This run uses the ASAP7 PDK with modified .lib files. The gates' delay, capacitance and power values were changed, so the results differ from those of the original ASAP7. The other PDK files (.lef, .gds, wire RC) are unchanged.

### config.mk
export PLATFORM = asap7
export DESIGN_NAME = mig_multiport_bridge
export DESIGN_NICKNAME = d
export VERILOG_FILES = /design/src/rtl/mig_multiport_bridge.sv
export SDC_FILE = /design/constraint.sdc
export NUM_CORES = 2
export LEC_CHECK = 0
export ABC_AREA = 1
export CAP_MARGIN = 5
export CORE_AREA = 1 1 38.1 38.3
export CORNER = TC
export CTS_CLUSTER_SIZE = 30
export DETAILED_ROUTE_END_ITERATION = 7
export DIE_AREA = 0 0 39.1 39.3
export DONT_BUFFER_PORTS = 1
export PLACE_DENSITY = 0.63
export SYNTH_ARGS = -nofsm -noshare
export SYNTH_HDL_FRONTEND = slang
export SYNTH_SLANG_ARGS = --single-unit
export TC_NLDM_LIB_FILES = /design/modified/asap7sc7p5t_AO_RVT_TT_nldm_211120.lib /design/modified/asap7sc7p5t_INVBUF_RVT_TT_nldm_220122.lib /design/modified/asap7sc7p5t_OA_RVT_TT_nldm_211120.lib /design/modified/asap7sc7p5t_SIMPLE_RVT_TT_nldm_211120.lib /design/modified/asap7sc7p5t_SEQ_RVT_TT_nldm_220123.lib
### constraint.sdc
# times in ps, capacitances in fF
create_clock -name clk -period 2060 [get_ports clk]
set_input_delay 206 -clock clk [delete_from_list [all_inputs] [get_ports clk]]
set_output_delay 206 -clock clk [all_outputs]
set_load 5 [all_outputs]
### src/rtl/mig_multiport_bridge.sv
// mig_multiport_bridge: round-robin bridge from NUM_PORTS cache line requesters onto one DDR2 MIG user interface.
// Optional MIG_BYTE_MASK_EN adds per-port byte enables driving app_wdf_mask_data.
module mig_multiport_bridge #(
   parameter int NUM_PORTS        = 2,
   parameter int APPDATA_WIDTH    = 128,
   parameter int LINE_BEATS       = 2,
   parameter int INPUT_ADDR_WIDTH = 31
) (
   input  logic                                             clk,
   input  logic                                             rst,
   input  logic                                             phy_init_done,
   input  logic [NUM_PORTS-1:0]                             req_valid,
   input  logic [NUM_PORTS-1:0]                             req_we,
   input  logic [NUM_PORTS*INPUT_ADDR_WIDTH-1:0]            req_addr,
   input  logic [NUM_PORTS*LINE_BEATS*APPDATA_WIDTH-1:0]    req_wdata,
`ifdef MIG_BYTE_MASK_EN
   input  logic [NUM_PORTS*LINE_BEATS*APPDATA_WIDTH/8-1:0]  req_be,
`endif
   output logic [NUM_PORTS-1:0]                             req_ready,
   output logic [NUM_PORTS-1:0]                             rsp_valid,
   output logic [LINE_BEATS*APPDATA_WIDTH-1:0]              rsp_rdata,
   output logic                                             err_spurious,
   input  logic                                             app_af_afull,
   input  logic                                             app_wdf_afull,
   input  logic                                             rd_data_valid,
   input  logic [APPDATA_WIDTH-1:0]                         rd_data_fifo_out,
   output logic                                             app_af_wren,
   output logic [INPUT_ADDR_WIDTH-1:0]                      app_af_addr,
   output logic [2:0]                                       app_af_cmd,
   output logic                                             app_wdf_wren,
   output logic [APPDATA_WIDTH-1:0]                         app_wdf_data,
   output logic [APPDATA_WIDTH/8-1:0]                       app_wdf_mask_data
);
   localparam int LW = LINE_BEATS*APPDATA_WIDTH;
   localparam int BW = APPDATA_WIDTH/8;
   localparam int PW = NUM_PORTS > 1 ? $clog2(NUM_PORTS) : 1;
   localparam int CW = $clog2(LINE_BEATS);
   localparam int AL = $clog2(2*LINE_BEATS);

   typedef enum logic [2:0] {IDLE, WR_BEAT, RD_CMD, RD_WAIT, DONE} state_t;
   state_t state, state_d;

   logic [PW-1:0]               rr, owner, gnt_idx, cand;
   logic                        gnt, beat_go, last_beat;
   logic [CW-1:0]               cnt;
   logic [INPUT_ADDR_WIDTH-1:0] addr_q;
   logic [LW-1:0]               line_q, rbuf, rbuf_d;
`ifdef MIG_BYTE_MASK_EN
   logic [LINE_BEATS*BW-1:0]    be_q;
`endif

   // Scan from the highest offset down so the port closest to rr wins.
   always_comb begin
      gnt = 1'b0;
      gnt_idx = '0;
      cand = '0;
      for (int i = NUM_PORTS-1; i >= 0; i--) begin
         cand = PW'((int'(rr) + i) % NUM_PORTS);
         if (req_valid[cand]) begin
            gnt = 1'b1;
            gnt_idx = cand;
         end
      end
      gnt = gnt & phy_init_done & ~rst & (state == IDLE);
   end

   assign last_beat = cnt == CW'(LINE_BEATS-1);
   assign beat_go   = state == WR_BEAT && !app_wdf_afull && (cnt != '0 || !app_af_afull);

   always_comb begin
      rbuf_d = rbuf;
      rbuf_d[cnt*APPDATA_WIDTH +: APPDATA_WIDTH] = rd_data_fifo_out;
   end

   always_comb begin
      state_d = state;
      case (state)
         IDLE:    state_d = gnt ? (req_we[gnt_idx] ? WR_BEAT : RD_CMD) : IDLE;
         WR_BEAT: state_d = beat_go && last_beat ? DONE : WR_BEAT;
         RD_CMD:  state_d = app_af_afull ? RD_CMD : RD_WAIT;
         RD_WAIT: state_d = rd_data_valid && last_beat ? DONE : RD_WAIT;
         default: state_d = IDLE;
      endcase
   end

   assign req_ready    = gnt ? NUM_PORTS'(1'b1) << gnt_idx : '0;
   assign rsp_valid    = state == DONE ? NUM_PORTS'(1'b1) << owner : '0;
   assign app_af_wren  = (beat_go && cnt == '0) || (state == RD_CMD && !app_af_afull);
   assign app_af_cmd   = {2'b00, state == RD_CMD};
   assign app_af_addr  = addr_q & ({INPUT_ADDR_WIDTH{1'b1}} << AL);
   assign app_wdf_wren = beat_go;
   assign app_wdf_data = line_q[cnt*APPDATA_WIDTH +: APPDATA_WIDTH];
`ifdef MIG_BYTE_MASK_EN
   assign app_wdf_mask_data = beat_go ? ~be_q[cnt*BW +: BW] : '0;
`else
   assign app_wdf_mask_data = '0;
`endif

   always_ff @(posedge clk or posedge rst) begin
      if (rst) begin
         state        <= IDLE;
         rr           <= '0;
         owner        <= '0;
         cnt          <= '0;
         addr_q       <= '0;
         line_q       <= '0;
         rbuf         <= '0;
         rsp_rdata    <= '0;
         err_spurious <= 1'b0;
`ifdef MIG_BYTE_MASK_EN
         be_q         <= '0;
`endif
      end else begin
         state <= state_d;
         if (rd_data_valid && state != RD_WAIT) err_spurious <= 1'b1;
         if (gnt) begin
            rr     <= PW'((int'(gnt_idx) + 1) % NUM_PORTS);
            owner  <= gnt_idx;
            cnt    <= '0;
            addr_q <= req_addr[gnt_idx*INPUT_ADDR_WIDTH +: INPUT_ADDR_WIDTH];
            line_q <= req_wdata[gnt_idx*LW +: LW];
`ifdef MIG_BYTE_MASK_EN
            be_q   <= req_be[gnt_idx*LINE_BEATS*BW +: LINE_BEATS*BW];
`endif
         end
         if (beat_go) cnt <= last_beat ? '0 : cnt + 1'b1;
         if (state == RD_WAIT && rd_data_valid) begin
            rbuf <= rbuf_d;
            cnt  <= last_beat ? '0 : cnt + 1'b1;
            if (last_beat) rsp_rdata <= rbuf_d;
         end
      end
   end
endmodule
### asap7_excerpts/config.mk
# Some lines of asap7/config.mk
# A value set with ?= is a default, which the design's own settings replace.
export DONT_USE_CELLS          = *x1p*_ASAP7* *xp*_ASAP7*
export DONT_USE_CELLS          += SDF* ICG*
export IO_PLACER_H             ?= M4
export IO_PLACER_V             ?= M5
export PLACE_DENSITY ?= 0.60
export MIN_ROUTING_LAYER       ?= M2
export MIN_CLK_ROUTING_LAYER   ?= M4
export MAX_ROUTING_LAYER       ?= M7
### asap7_excerpts/tech.lef
# Some lines of asap7/lef/asap7_tech_1x_201209.lef
LAYER M1
  TYPE ROUTING ;
  DIRECTION VERTICAL ;
  PITCH 0.036 ;
  WIDTH 0.018 ;
END M1
LAYER M2
  TYPE ROUTING ;
  DIRECTION HORIZONTAL ;
  WIDTH 0.018 ;
  PITCH 0.045 0.036 ;
END M2
LAYER M3
  TYPE ROUTING ;
  DIRECTION VERTICAL ;
  PITCH 0.036 ;
  WIDTH 0.018 ;
END M3
LAYER M4
  TYPE ROUTING ;
  DIRECTION HORIZONTAL ;
  PITCH 0.048 ;
  WIDTH 0.024 ;
END M4
LAYER M5
  TYPE ROUTING ;
  DIRECTION VERTICAL ;
  PITCH 0.048 ;
  WIDTH 0.024 ;
END M5
LAYER M6
  TYPE ROUTING ;
  DIRECTION HORIZONTAL ;
  PITCH 0.064 ;
  WIDTH 0.032 ;
END M6
LAYER M7
  TYPE ROUTING ;
  DIRECTION VERTICAL ;
  PITCH 0.064 ;
  WIDTH 0.032 ;
  TYPE ROUTING ;
  DIRECTION VERTICAL ;
END M7
# Some lines of asap7/lef/asap7sc7p5t_28_R_1x_220121a.lef
SITE asap7sc7p5t
  CLASS CORE ;
  SIZE 0.054 BY 0.270 ;
END asap7sc7p5t
### asap7_excerpts/setRC.tcl
# Some lines of asap7/setRC.tcl
# Resistance in kohm and capacitance in fF, per um of wire. Final timing uses extracted values instead.
set_layer_rc -layer M2 -resistance 4.62311E-02 -capacitance 1.84542E-01
set_layer_rc -layer M3 -resistance 3.63251E-02 -capacitance 1.53955E-01
set_layer_rc -layer M4 -resistance 2.03083E-02 -capacitance 1.89434E-01
set_layer_rc -layer M5 -resistance 1.93005E-02 -capacitance 1.71593E-01
set_layer_rc -layer M6 -resistance 1.18619E-02 -capacitance 1.76146E-01
set_layer_rc -layer M7 -resistance 1.25311E-02 -capacitance 1.47030E-01
set_wire_rc -signal -resistance 3.23151E-02 -capacitance 1.73323E-01
set_wire_rc -clock -resistance 5.13971E-02 -capacitance 1.44549E-01
### asap7_excerpts/modified/cells.lib
/* modified .lib: these are not the original PDK's values */
/* An excerpt, not the whole library; the values are the modified ones that the flow read. It holds,
   for a selection of cell families, the type with the most total area after synthesis. Some cells
   of the worst setup path after synthesis are included. Some of that path's arcs have their delay
   table, with only the index points near the path's slews and loads. The other tables are samples,
   cut to their first index points. Units and nominal conditions, the same in each file, are given
   once. Other cells, attributes and tables are omitted. */
/* /design/modified/asap7sc7p5t_AO_RVT_TT_nldm_211120.lib (modified) */
library (asap7sc7p5t_AO_RVT_TT_nldm_211120) {
  delay_model : table_lookup;
  capacitive_load_unit (1,ff);
  leakage_power_unit : "1pW";
  time_unit : "1ps";
  voltage_unit : "1V";
  nom_voltage : 0.7;
  lu_table_template (delay_template_7x7_x1) {
    variable_1 : input_net_transition;
    variable_2 : total_output_net_capacitance;
  }
  cell (AOI21x1_ASAP7_75t_R) {
    area : 0.11664;
    leakage_power () {
      value : 87.6017;
    }
    pin (Y) {
      direction : output;
      function : "(!A1 * !B) + (!A2 * !B)";
      max_capacitance : 23.04;
      timing () {
        related_pin : "A1";
        timing_sense : negative_unate;
        timing_type : combinational;
        cell_rise (delay_template_7x7_x1) {
          index_1 ("5, 10, 20");
          index_2 ("0.36, 0.72");
          values ( \
            "5.34559, 6.34529", \
            "6.16155, 7.15176", \
            "7.37899, 8.57103" \
          );
        }
      }
    }
    pin (A1) {
      direction : input;
      capacitance : 0.934517;
      rise_capacitance : 0.923017;
      fall_capacitance : 0.934517;
    }
    pin (A2) {
      direction : input;
      capacitance : 0.809163;
      rise_capacitance : 0.809163;
      fall_capacitance : 0.808471;
    }
    pin (B) {
      direction : input;
      capacitance : 0.952871;
      rise_capacitance : 0.952871;
      fall_capacitance : 0.951216;
    }
  }
}
/* /design/modified/asap7sc7p5t_INVBUF_RVT_TT_nldm_220122.lib (modified) */
library (asap7sc7p5t_INVBUF_RVT_TT_nldm_211120) {
  lu_table_template (delay_template_7x7_x1) {
    variable_1 : input_net_transition;
    variable_2 : total_output_net_capacitance;
  }
  cell (BUFx2_ASAP7_75t_R) {
    area : 0.0729;
    leakage_power () {
      value : 126.876;
    }
    pin (Y) {
      direction : output;
      function : "A";
      max_capacitance : 92.16;
      timing () {
        related_pin : "A";
        timing_sense : positive_unate;
        timing_type : combinational;
        cell_fall (delay_template_7x7_x1) {
          index_1 ("5, 10");
          index_2 ("2.88, 5.76");
          values ( \
            "11.1892, 13.9259", \
            "12.0768, 14.8138" \
          );
        }
      }
    }
    pin (A) {
      direction : input;
      capacitance : 0.411395;
      rise_capacitance : 0.411395;
      fall_capacitance : 0.411357;
    }
  }
  cell (INVx1_ASAP7_75t_R) {
    area : 0.04374;
    leakage_power () {
      value : 38.8807;
    }
    pin (Y) {
      direction : output;
      function : "!A";
      max_capacitance : 46.08;
      timing () {
        related_pin : "A";
        timing_sense : negative_unate;
        timing_type : combinational;
        cell_fall (delay_template_7x7_x1) {
          index_1 ("10, 20");
          index_2 ("0.72, 1.44");
          values ( \
            "6.6332, 8.73726", \
            "8.69125, 11.5019" \
          );
        }
      }
    }
    pin (A) {
      direction : input;
      capacitance : 0.508341;
      rise_capacitance : 0.508341;
      fall_capacitance : 0.508111;
    }
  }
}
/* /design/modified/asap7sc7p5t_OA_RVT_TT_nldm_211120.lib (modified) */
library (asap7sc7p5t_OA_RVT_TT_nldm_211120) {
  lu_table_template (delay_template_7x7_x1) {
    variable_1 : input_net_transition;
    variable_2 : total_output_net_capacitance;
  }
  power_lut_template (power_template_7x7_x1) {
    variable_1 : input_transition_time;
    variable_2 : total_output_net_capacitance;
  }
  cell (OAI21x1_ASAP7_75t_R) {
    area : 0.11664;
    leakage_power () {
      value : 182.111;
    }
    pin (Y) {
      direction : output;
      function : "(!A1 * !A2) + (!B)";
      max_capacitance : 46.08;
      timing () {
        related_pin : "A1";
        timing_sense : negative_unate;
        timing_type : combinational;
        cell_rise (delay_template_7x7_x1) {
          index_1 ("5, 10");
          index_2 ("0.72, 1.44, 2.88");
          values ( \
            "6.61222, 8.4361, 12.0558", \
            "7.5831, 9.42528, 13.0678" \
          );
        }
      }
      internal_power () {
        related_pin : "B";
        when : "(!A1 * A2)";
        rise_power (power_template_7x7_x1) {
          index_1 ("5, 10");
          index_2 ("0.72, 1.44");
          values ( \
            "0.360417, 0.364288", \
            "0.349919, 0.35693" \
          );
        }
      }
    }
    pin (A1) {
      direction : input;
      capacitance : 1.09015;
      rise_capacitance : 1.09015;
      fall_capacitance : 1.07511;
    }
    pin (A2) {
      direction : input;
      capacitance : 0.933447;
      rise_capacitance : 0.933447;
      fall_capacitance : 0.933374;
    }
    pin (B) {
      direction : input;
      capacitance : 1.22568;
      rise_capacitance : 1.22358;
      fall_capacitance : 1.22568;
    }
  }
}
/* /design/modified/asap7sc7p5t_SIMPLE_RVT_TT_nldm_211120.lib (modified) */
library (asap7sc7p5t_SIMPLE_RVT_TT_nldm_211120) {
  lu_table_template (delay_template_7x7_x1) {
    variable_1 : input_net_transition;
    variable_2 : total_output_net_capacitance;
  }
  power_lut_template (power_template_7x7_x1) {
    variable_1 : input_transition_time;
    variable_2 : total_output_net_capacitance;
  }
  cell (AND4x1_ASAP7_75t_R) {
    area : 0.10206;
    leakage_power () {
      value : 128.058;
    }
    pin (Y) {
      direction : output;
      function : "(A * B * C * D)";
      max_capacitance : 46.08;
      timing () {
        related_pin : "A";
        timing_sense : positive_unate;
        timing_type : combinational;
        cell_rise (delay_template_7x7_x1) {
          index_1 ("5, 10, 20");
          index_2 ("0.72, 1.44, 2.88");
          values ( \
            "15.8497, 18.3323, 22.5333", \
            "16.529, 19.0328, 23.2029", \
            "18.1017, 20.5816, 24.7684" \
          );
        }
      }
    }
    pin (A) {
      direction : input;
      capacitance : 0.451911;
      rise_capacitance : 0.451032;
      fall_capacitance : 0.451911;
    }
    pin (B) {
      direction : input;
      capacitance : 0.419916;
      rise_capacitance : 0.419916;
      fall_capacitance : 0.411288;
    }
    pin (C) {
      direction : input;
      capacitance : 0.417471;
      rise_capacitance : 0.417471;
      fall_capacitance : 0.407428;
    }
    pin (D) {
      direction : input;
      capacitance : 0.431512;
      rise_capacitance : 0.431512;
      fall_capacitance : 0.42165;
    }
  }
  cell (NAND2x1_ASAP7_75t_R) {
    area : 0.08748;
    leakage_power () {
      value : 105.833;
    }
    pin (Y) {
      direction : output;
      function : "(!A) + (!B)";
      max_capacitance : 46.08;
      timing () {
        related_pin : "A";
        timing_sense : negative_unate;
        timing_type : combinational;
        cell_rise (delay_template_7x7_x1) {
          index_1 ("5, 10, 20");
          index_2 ("2.88, 5.76");
          values ( \
            "10.1351, 16.2098", \
            "11.0856, 17.1647", \
            "13.0317, 19.1105" \
          );
        }
      }
    }
    pin (A) {
      direction : input;
      capacitance : 0.92087;
      rise_capacitance : 0.92087;
      fall_capacitance : 0.887193;
    }
    pin (B) {
      direction : input;
      capacitance : 0.921008;
      rise_capacitance : 0.919624;
      fall_capacitance : 0.921008;
    }
  }
  cell (NOR2x1_ASAP7_75t_R) {
    area : 0.08748;
    leakage_power () {
      value : 91.0897;
    }
    pin (Y) {
      direction : output;
      function : "(!A * !B)";
      max_capacitance : 46.08;
      timing () {
        related_pin : "A";
        timing_sense : negative_unate;
        timing_type : combinational;
        cell_rise (delay_template_7x7_x1) {
          index_1 ("5, 10");
          index_2 ("5.76, 11.52");
          values ( \
            "14.3321, 25.3088", \
            "15.1216, 26.1027" \
          );
        }
      }
      internal_power () {
        related_pin : "B";
        rise_power (power_template_7x7_x1) {
          index_1 ("5, 10, 20");
          index_2 ("0.72, 1.44");
          values ( \
            "0.239485, 0.244179", \
            "0.231893, 0.239114", \
            "0.226679, 0.230527" \
          );
        }
      }
    }
    pin (A) {
      direction : input;
      capacitance : 0.851156;
      rise_capacitance : 0.819182;
      fall_capacitance : 0.851156;
    }
    pin (B) {
      direction : input;
      capacitance : 0.864603;
      rise_capacitance : 0.864603;
      fall_capacitance : 0.862503;
    }
  }
  cell (TIEHIx1_ASAP7_75t_R) {
    area : 0.04374;
    leakage_power () {
      value : 0.613783;
    }
    pin (H) {
      direction : output;
      function : "1";
    }
  }
}
/* /design/modified/asap7sc7p5t_SEQ_RVT_TT_nldm_220123.lib (modified) */
library (asap7sc7p5t_SEQ_RVT_TT_nldm_220123) {
  lu_table_template (delay_template_7x7) {
    variable_1 : input_net_transition;
    variable_2 : total_output_net_capacitance;
  }
  power_lut_template (passive_power_template_7x1) {
    variable_1 : input_transition_time;
  }
  cell (DFFASRHQNx1_ASAP7_75t_R) {
    area : 0.37908;
    leakage_power () {
      value : 204.874;
    }
    pin (QN) {
      direction : output;
      function : "IQN";
      max_capacitance : 46.08;
      timing () {
        related_pin : "CLK";
        timing_sense : non_unate;
        timing_type : rising_edge;
        cell_rise (delay_template_7x7) {
          index_1 ("5, 10, 20");
          index_2 ("0.72, 1.44, 2.88");
          values ( \
            "26.6687, 29.3658, 33.8008", \
            "27.5656, 30.2617, 34.6998", \
            "29.3104, 32.0155, 36.4488" \
          );
        }
      }
    }
    pin (CLK) {
      direction : input;
      capacitance : 0.467528;
      rise_capacitance : 0.467528;
      fall_capacitance : 0.465707;
      internal_power () {
        when : "(!D * !RESETN * !SETN * !QN)";
        rise_power (passive_power_template_7x1) {
          index_1 ("5, 10, 20");
          values ( \
            "0.248323, 0.24562, 0.241082" \
          );
        }
      }
    }
    pin (D) {
      direction : input;
      capacitance : 0.567296;
      rise_capacitance : 0.567296;
      fall_capacitance : 0.564343;
    }
    pin (RESETN) {
      direction : input;
      capacitance : 0.747188;
      rise_capacitance : 0.747188;
      fall_capacitance : 0.744697;
    }
    pin (SETN) {
      direction : input;
      capacitance : 1.09024;
      rise_capacitance : 1.08801;
      fall_capacitance : 1.09024;
    }
    ff (IQN,IQNN) {
      clear : "!SETN";
      clocked_on : "CLK";
      next_state : "!D";
      preset : "!RESETN";
    }
  }
}
Results with the modified .lib:
# --- After elaboration in Yosys (flattened, before gate mapping) ---
# Index checks and enable logic that the tools add are counted.
word_totals:
  register_bits: 806
  out_inout_bits: 441
  word_cells: 72
op_classes:
  addsub: 4
  n_mul: 1
  n_lt_le_gt_ge: 3
  eq_ne: 5
  shift: 7
  mux: 23
  bitwise: 5
  reduce_logical: 15
ops:
  columns: ["op", "count"]
  rows:
  - ["variable part select 512 x 10 -> 256 bit", 1]
  - ["bitwise mux 256 bit", 1]
  - ["variable shift 128 x 34 -> 256 bit, first input constant", 1]
  - ["variable part select 128 x 34 -> 256 bit", 1]
  - ["variable part select 256 x 9 -> 128 bit", 1]
  - ["variable part select 62 x 7 -> 31 bit", 1]
  - ["negator 8 -> 34 bit", 1]
  - ["2-to-1 mux 1 bit", 15]
  - ["one-hot mux 3 bit (4 select lines)", 1]
  - ["logical AND 1 bit", 8]
  - ["2-to-1 mux 2 bit", 4]
  - ["equality test 3 x 2 -> 1 bit, second input constant", 2]
  - ["< comparator 1 x 2 -> 1 bit, second input constant", 3]
  - ["multiplier 1 x 5 -> 6 bit, second input constant", 1]
  - ["2-to-1 mux 3 bit", 2]
  - ["left shift 1 x 1 -> 2 bit, first input constant", 2]
  - ["adder 1 bit, second input constant", 3]
  - ["bitwise AND 1 bit", 3]
  - ["equality test 3 x 1 -> 1 bit, second input constant", 1]
  - ["equality test 3 bit, second input constant", 1]
  - ["logical NOT 3 bit", 1]
  - ["!= test 3 x 2 -> 1 bit, second input constant", 1]
  - ["nonzero test 3 bit", 1]
  - ["logical NOT 1 bit", 2]
  - ["3 further kinds", 5]

# --- Longest topological paths before layout ---
depth:
  depth_word: 11
  depth_mapped: 9
  mapped_depth_nobuf: 6

# --- Worst setup path after synthesis ---
# Ideal clock, no wire load.
synth_timing:
  kind: "input to output"
  startpoint: "input req_valid[1]"
  endpoint: "output req_ready[0]"
  arrival_ps: 273.5
  required_time_ps: 1854.0
  path_slack_ps: 1580.5
  stages: 5
  path_cell_list: "BUFx2 NAND2x1 BUFx2 INVx1 NOR2x1"
synth_between:
  elab_chain_len: 8
  word_cells_on_any_way: 13
synth_rtl:
  columns: ["item", "line_no", "source"]
  rows:
  - ["start: declaration", "12", "input logic [NUM_PORTS-1:0] req_valid,"]
  - ["2-to-1 mux 1 bit (not written as such) (2 in a row)", "59", "if (req_valid[cand]) begin"]
  - ["2-to-1 mux 1 bit (2 in a row)", "59", null]
  - ["bitwise AND 1 bit (3 in a row)", "64", "gnt = gnt & phy_init_done & ~rst & (state == IDLE);"]
  - ["2-to-1 mux 2 bit *", "86", "assign req_ready = gnt ? NUM_PORTS'(1'b1) << gnt_idx : '0;"]
  - ["end: declaration", "19", "output logic [NUM_PORTS-1:0] req_ready,"]
# Mark *: on every way between the ends. The rest lies on a longest branch, timed or not. The select of a mux whose other input is x is not followed.

# --- Worst setup path after layout ---
layout_timing:
  startpoint: "input req_valid[1]"
  endpoint: "output req_ready[1]"
# The elaborated chain is that of the path after synthesis.

# --- Cells and area after synthesis, for the excerpt's cell types ---
synth_cells_by_type:
  columns: ["lib_cell", "count", "total_area_um2"]
  rows:
  - ["DFFASRHQNx1", 677, 256.637]
  - ["OAI21x1", 672, 78.382]
  - ["NOR2x1", 841, 73.571]
  - ["NAND2x1", 682, 59.661]
  - ["INVx1", 1246, 54.500]
  - ["AOI21x1", 291, 33.942]
  - ["BUFx2", 199, 14.507]
  - ["AND4x1", 1, 0.102]
  - ["TIEHIx1", 1, 0.044]
  - ["types not in the excerpt (10)", 399, 36.654]
  - ["total", 5009, 608.001]

# --- Cell delays on the worst setup path before layout ---
# Ideal clock, no wire load.
synth_launch:
  kind: "input to output"
  input_arrival_ps: 206.0
synth_arcs:
  columns: ["lib_cell", "pins", "edge_in_out", "input_slew_ps", "fanout", "output_load_fF", "arc_delay_ps"]
  rows:
  - ["BUFx2", "A -> Y", "fall -> fall", 0.0, 9, 4.63, 12.0]
  - ["NAND2x1", "A -> Y", "fall -> rise", 10.4, 9, 3.70, 12.9]
  - ["BUFx2", "A -> Y", "rise -> rise", 20.8, 10, 7.48, 18.3]
  - ["INVx1", "A -> Y", "rise -> fall", 18.9, 1, 0.85, 9.0]
  - ["NOR2x1", "A -> Y", "fall -> rise", 9.3, 2, 5.95, 15.4]
synth_capture:
  arrival_ps: 273.5
  required_time_ps: 1854.0
  path_slack_ps: 1580.5

Results with the modified .lib:
==> qor.csv <==
metric,value,unit
r2r worst-path depth,8,
worst path required time,1854,ps
mapped cell area,608,µm²
first-pass iteration count of the detailed router,4,
core area,1370,µm²
clk sinks,677,
r2r setup slk,1665,ps
HP Class,reg -> reg,
GRT Resource Usage Total,11.7,%
hold endpoint,rsp_rdata[61]$_DFFE_PP0P_,
die height,39.3,µm
PortBufs,0,
Tcrit/Tclk final,33.4,%
Initial Utilization,44.4,%
Power per Cell Area,3390,nW/µm²
share of post-route cells with drive strength above 1,2.38,%
Max VDD drop,0.00147,V
GP Congestion,0.599,
"Data arrival, critical path",482,ps
Total Neg Setup Slack,0,ps
hold slack,26.0,ps
RSZ-0062 raised after global routing,no,
Final Cell Area,649,µm²
Root Buffer,BUFx8,
Post-synth top cells,"INVx1 (1246), NOR2x1 (841), NAND2x1 (682), DFFASRHQNx1 (677), OAI21x1 (672)",
worst-skew pair later-pin latency,49,ps
most frequent cell after synthesis,INVx1,
first-pass GRT wire length,22100,µm
area of the die,1540,µm²
Synth Flop Type,DFFASRHQNx1,
share of the synthesized area in the top cell type,42.2,%
CTS tree,done,
final std cells w/o fill,5847,
ANT nets after route,0,
WHS Path Cells,1,
maxcap violations,0,
register area share after synthesis,42.2,%
Logic pwr share,49.1,%
ranking of synthesized cells by area,"DFFASRHQNx1 (42%), OAI21x1 (13%), NOR2x1 (12%)",
Yosys cell types,19,
via count,40475,
Avg Inst Size Synth,0.121,µm²
LEAKAGE,351,nW
Via density,6.92,
crit end category,primary output,
largest net degree at the start of global routing,146,
CTS Buf Count,49,
WS Path Type,in -> out,
Final Core Density,47.4,%
Post-CTS Resized,0,
Clock Skews,5.10,ps
switching share of power,44.1,%
vias in the first global route,36029,
Pint,1.23,mW
fin crit period,688,ps
WL/cell,2.64,µm
Seq pwr share,31.5,%
gr ovfl total,0,
# diodes,0,
Setup Viol. Count Final,0,
r2r endpoint,addr_q[11]$_DFFE_PP0P_,
Slew Limit Fails,128,
worst reg2reg startpoint,state[1]$_DFF_PP0_,
Ports,1153,
row count,137,
residual DRC count,0,
Placed Cells,5756,
synthesized instance count,5009,
worst hold start,rbuf[61]$_DFFE_PP0P_,
worst-case clock buffer depth,3,
status,"complete, but fails checks",
Layout area overhead,6.76,%
die width,39.1,µm
CTS Hold Bufs,0,
drt total wl,15400,µm
drt initial violations,946,
synth warn,1,
Switching Power,0.969,mW
Peak Freq,1450,MHz
Layout fillers,7314,
Slew HR,-29.4,%
"Setup Fix Bufs, Post-CTS",0,
dpl cell area,626,µm²
#FFs+latches synth,677,
Worst-path clk slew,10,ps
Final Net Count,6180,
DP HPWL,11800,µm
Post-synth ARST share,100,%
power share of the clock group,19.4,%
CP max FO,120,
final hold violation count,0,
htree depth,2,
CP Launch Type,input port,
Least-Margin Pin Slew,414,ps
failing checks,slew limit,
largest area contributor in the netlist,DFFASRHQNx1,
placed cells by master, fill, tap and decap left out:
master,n
INVx1,1245
NOR2x1,841
NAND2x1,682
DFFASRHQNx1,677
TIEHIx1,677
OAI21x1,672
AOI21x1,291
AO21x1,259
BUFx16f,45
BUFx3,24
TIELOx1,20
BUFx6f,18
BUFx10,12
INVx3,9
NOR3x1,7
BUFx8,5
BUFx24,5
INVx4,4
CKINVDCx14,2
CKINVDCx8,2
NAND2x2,1
INVx2,1
NAND3x1,1
AND4x1,1
CKINVDCx5p33,1
INVx5,1
INVx8,1
power by group through the flow:
stage               sequential (mW)  combinational [mW]  clock [mW]
finish                        0.692                1.08       0.426
global route                  0.703                1.13       0.442
CTS                           0.694                1.08       0.430
detailed placement            0.697                1.08           0
global placement              0.694                1.07           0
floorplan                     0.694                1.01           0
critical path, cell delays in order:
cell and delay, ps:
BUFx24 14, BUFx24 16, NAND2x1 76, BUFx6f 27
NOR2x1 35
flip-flops by register name, indices dropped and copies added, names as in the netlist:
name,cells
rr,1
cnt,1
state,3
line_q,256
err_spurious,1
rsp_rdata,256
rbuf,129
owner,1
addr_q,29
per-layer routing:
| layer | part of all wire [%] | vias to the layer above | global-route usage [%] | wire length, µm |
|---|---|---|---|---|
| M1 | - | 14937 | - | - |
| M2 | 34 | 21964 | 26.8 | 5220 |
| M3 | 41 | 2802 | 20.1 | 6380 |
| M4 | 17 | 768 | 6.97 | 2640 |
| M5 | 7.8 | 4 | 4.72 | 1200 |
| M6 | 0.0065 | 0 | 0 | 1 |
| M7 | 0 | - | 0 | 0 |
cell type report:
| type | count | area, µm² | share of cell area, % |
|---|---|---|---|
| Tie cell | 697 | 30.5 | 4.70 |
| Timing Repair Buffer | 40 | 6.53 | 1.01 |
| Clock buffer | 69 | 18.1 | 2.79 |
| Inverter | 1248 | 54.7 | 8.42 |
| Tap cell | 343 | 10.0 | 1.54 |
| Multi-Input combinational cell | 2755 | 270 | 41.6 |
| Clock inverter | 18 | 2.87 | 0.443 |
| Sequential cell | 677 | 257 | 39.5 |
logic make-up after synthesis:
group / after synthesis / share of synthesized area, %
buf+inv: 1575 / 13.4
simple gates: 1533 / 22.2
compound gates: 1222 / 22.2
flops: 677 / 42.2
other cells: 2 / 0.0144
metrics by stage:
step | setup WS (ps) | total power [mW]
2_1_floorplan | 175 | 1.70
3_3_place_gp | 1469 | 1.76
3_5_place_dp | 1465 | 1.77
4_1_cts | 1464 | 2.20
5_1_grt | 1353 | 2.28
6_report | 1372 | 2.20
worst max path at each step:
stage	start	to	slack, ps	cells after the start
floorplan	rst	addr_q[10]$_DFFE_PP0P_	175	1
global placement	req_valid[0]	req_ready[1]	1469	5
detailed placement	req_valid[0]	req_ready[1]	1465	5
CTS	req_valid[0]	req_ready[1]	1464	5
global route	req_valid[1]	req_ready[1]	1353	5
finish	req_valid[1]	req_ready[1]	1372	5
No activity file was read; power rests on OpenSTA's default activity.
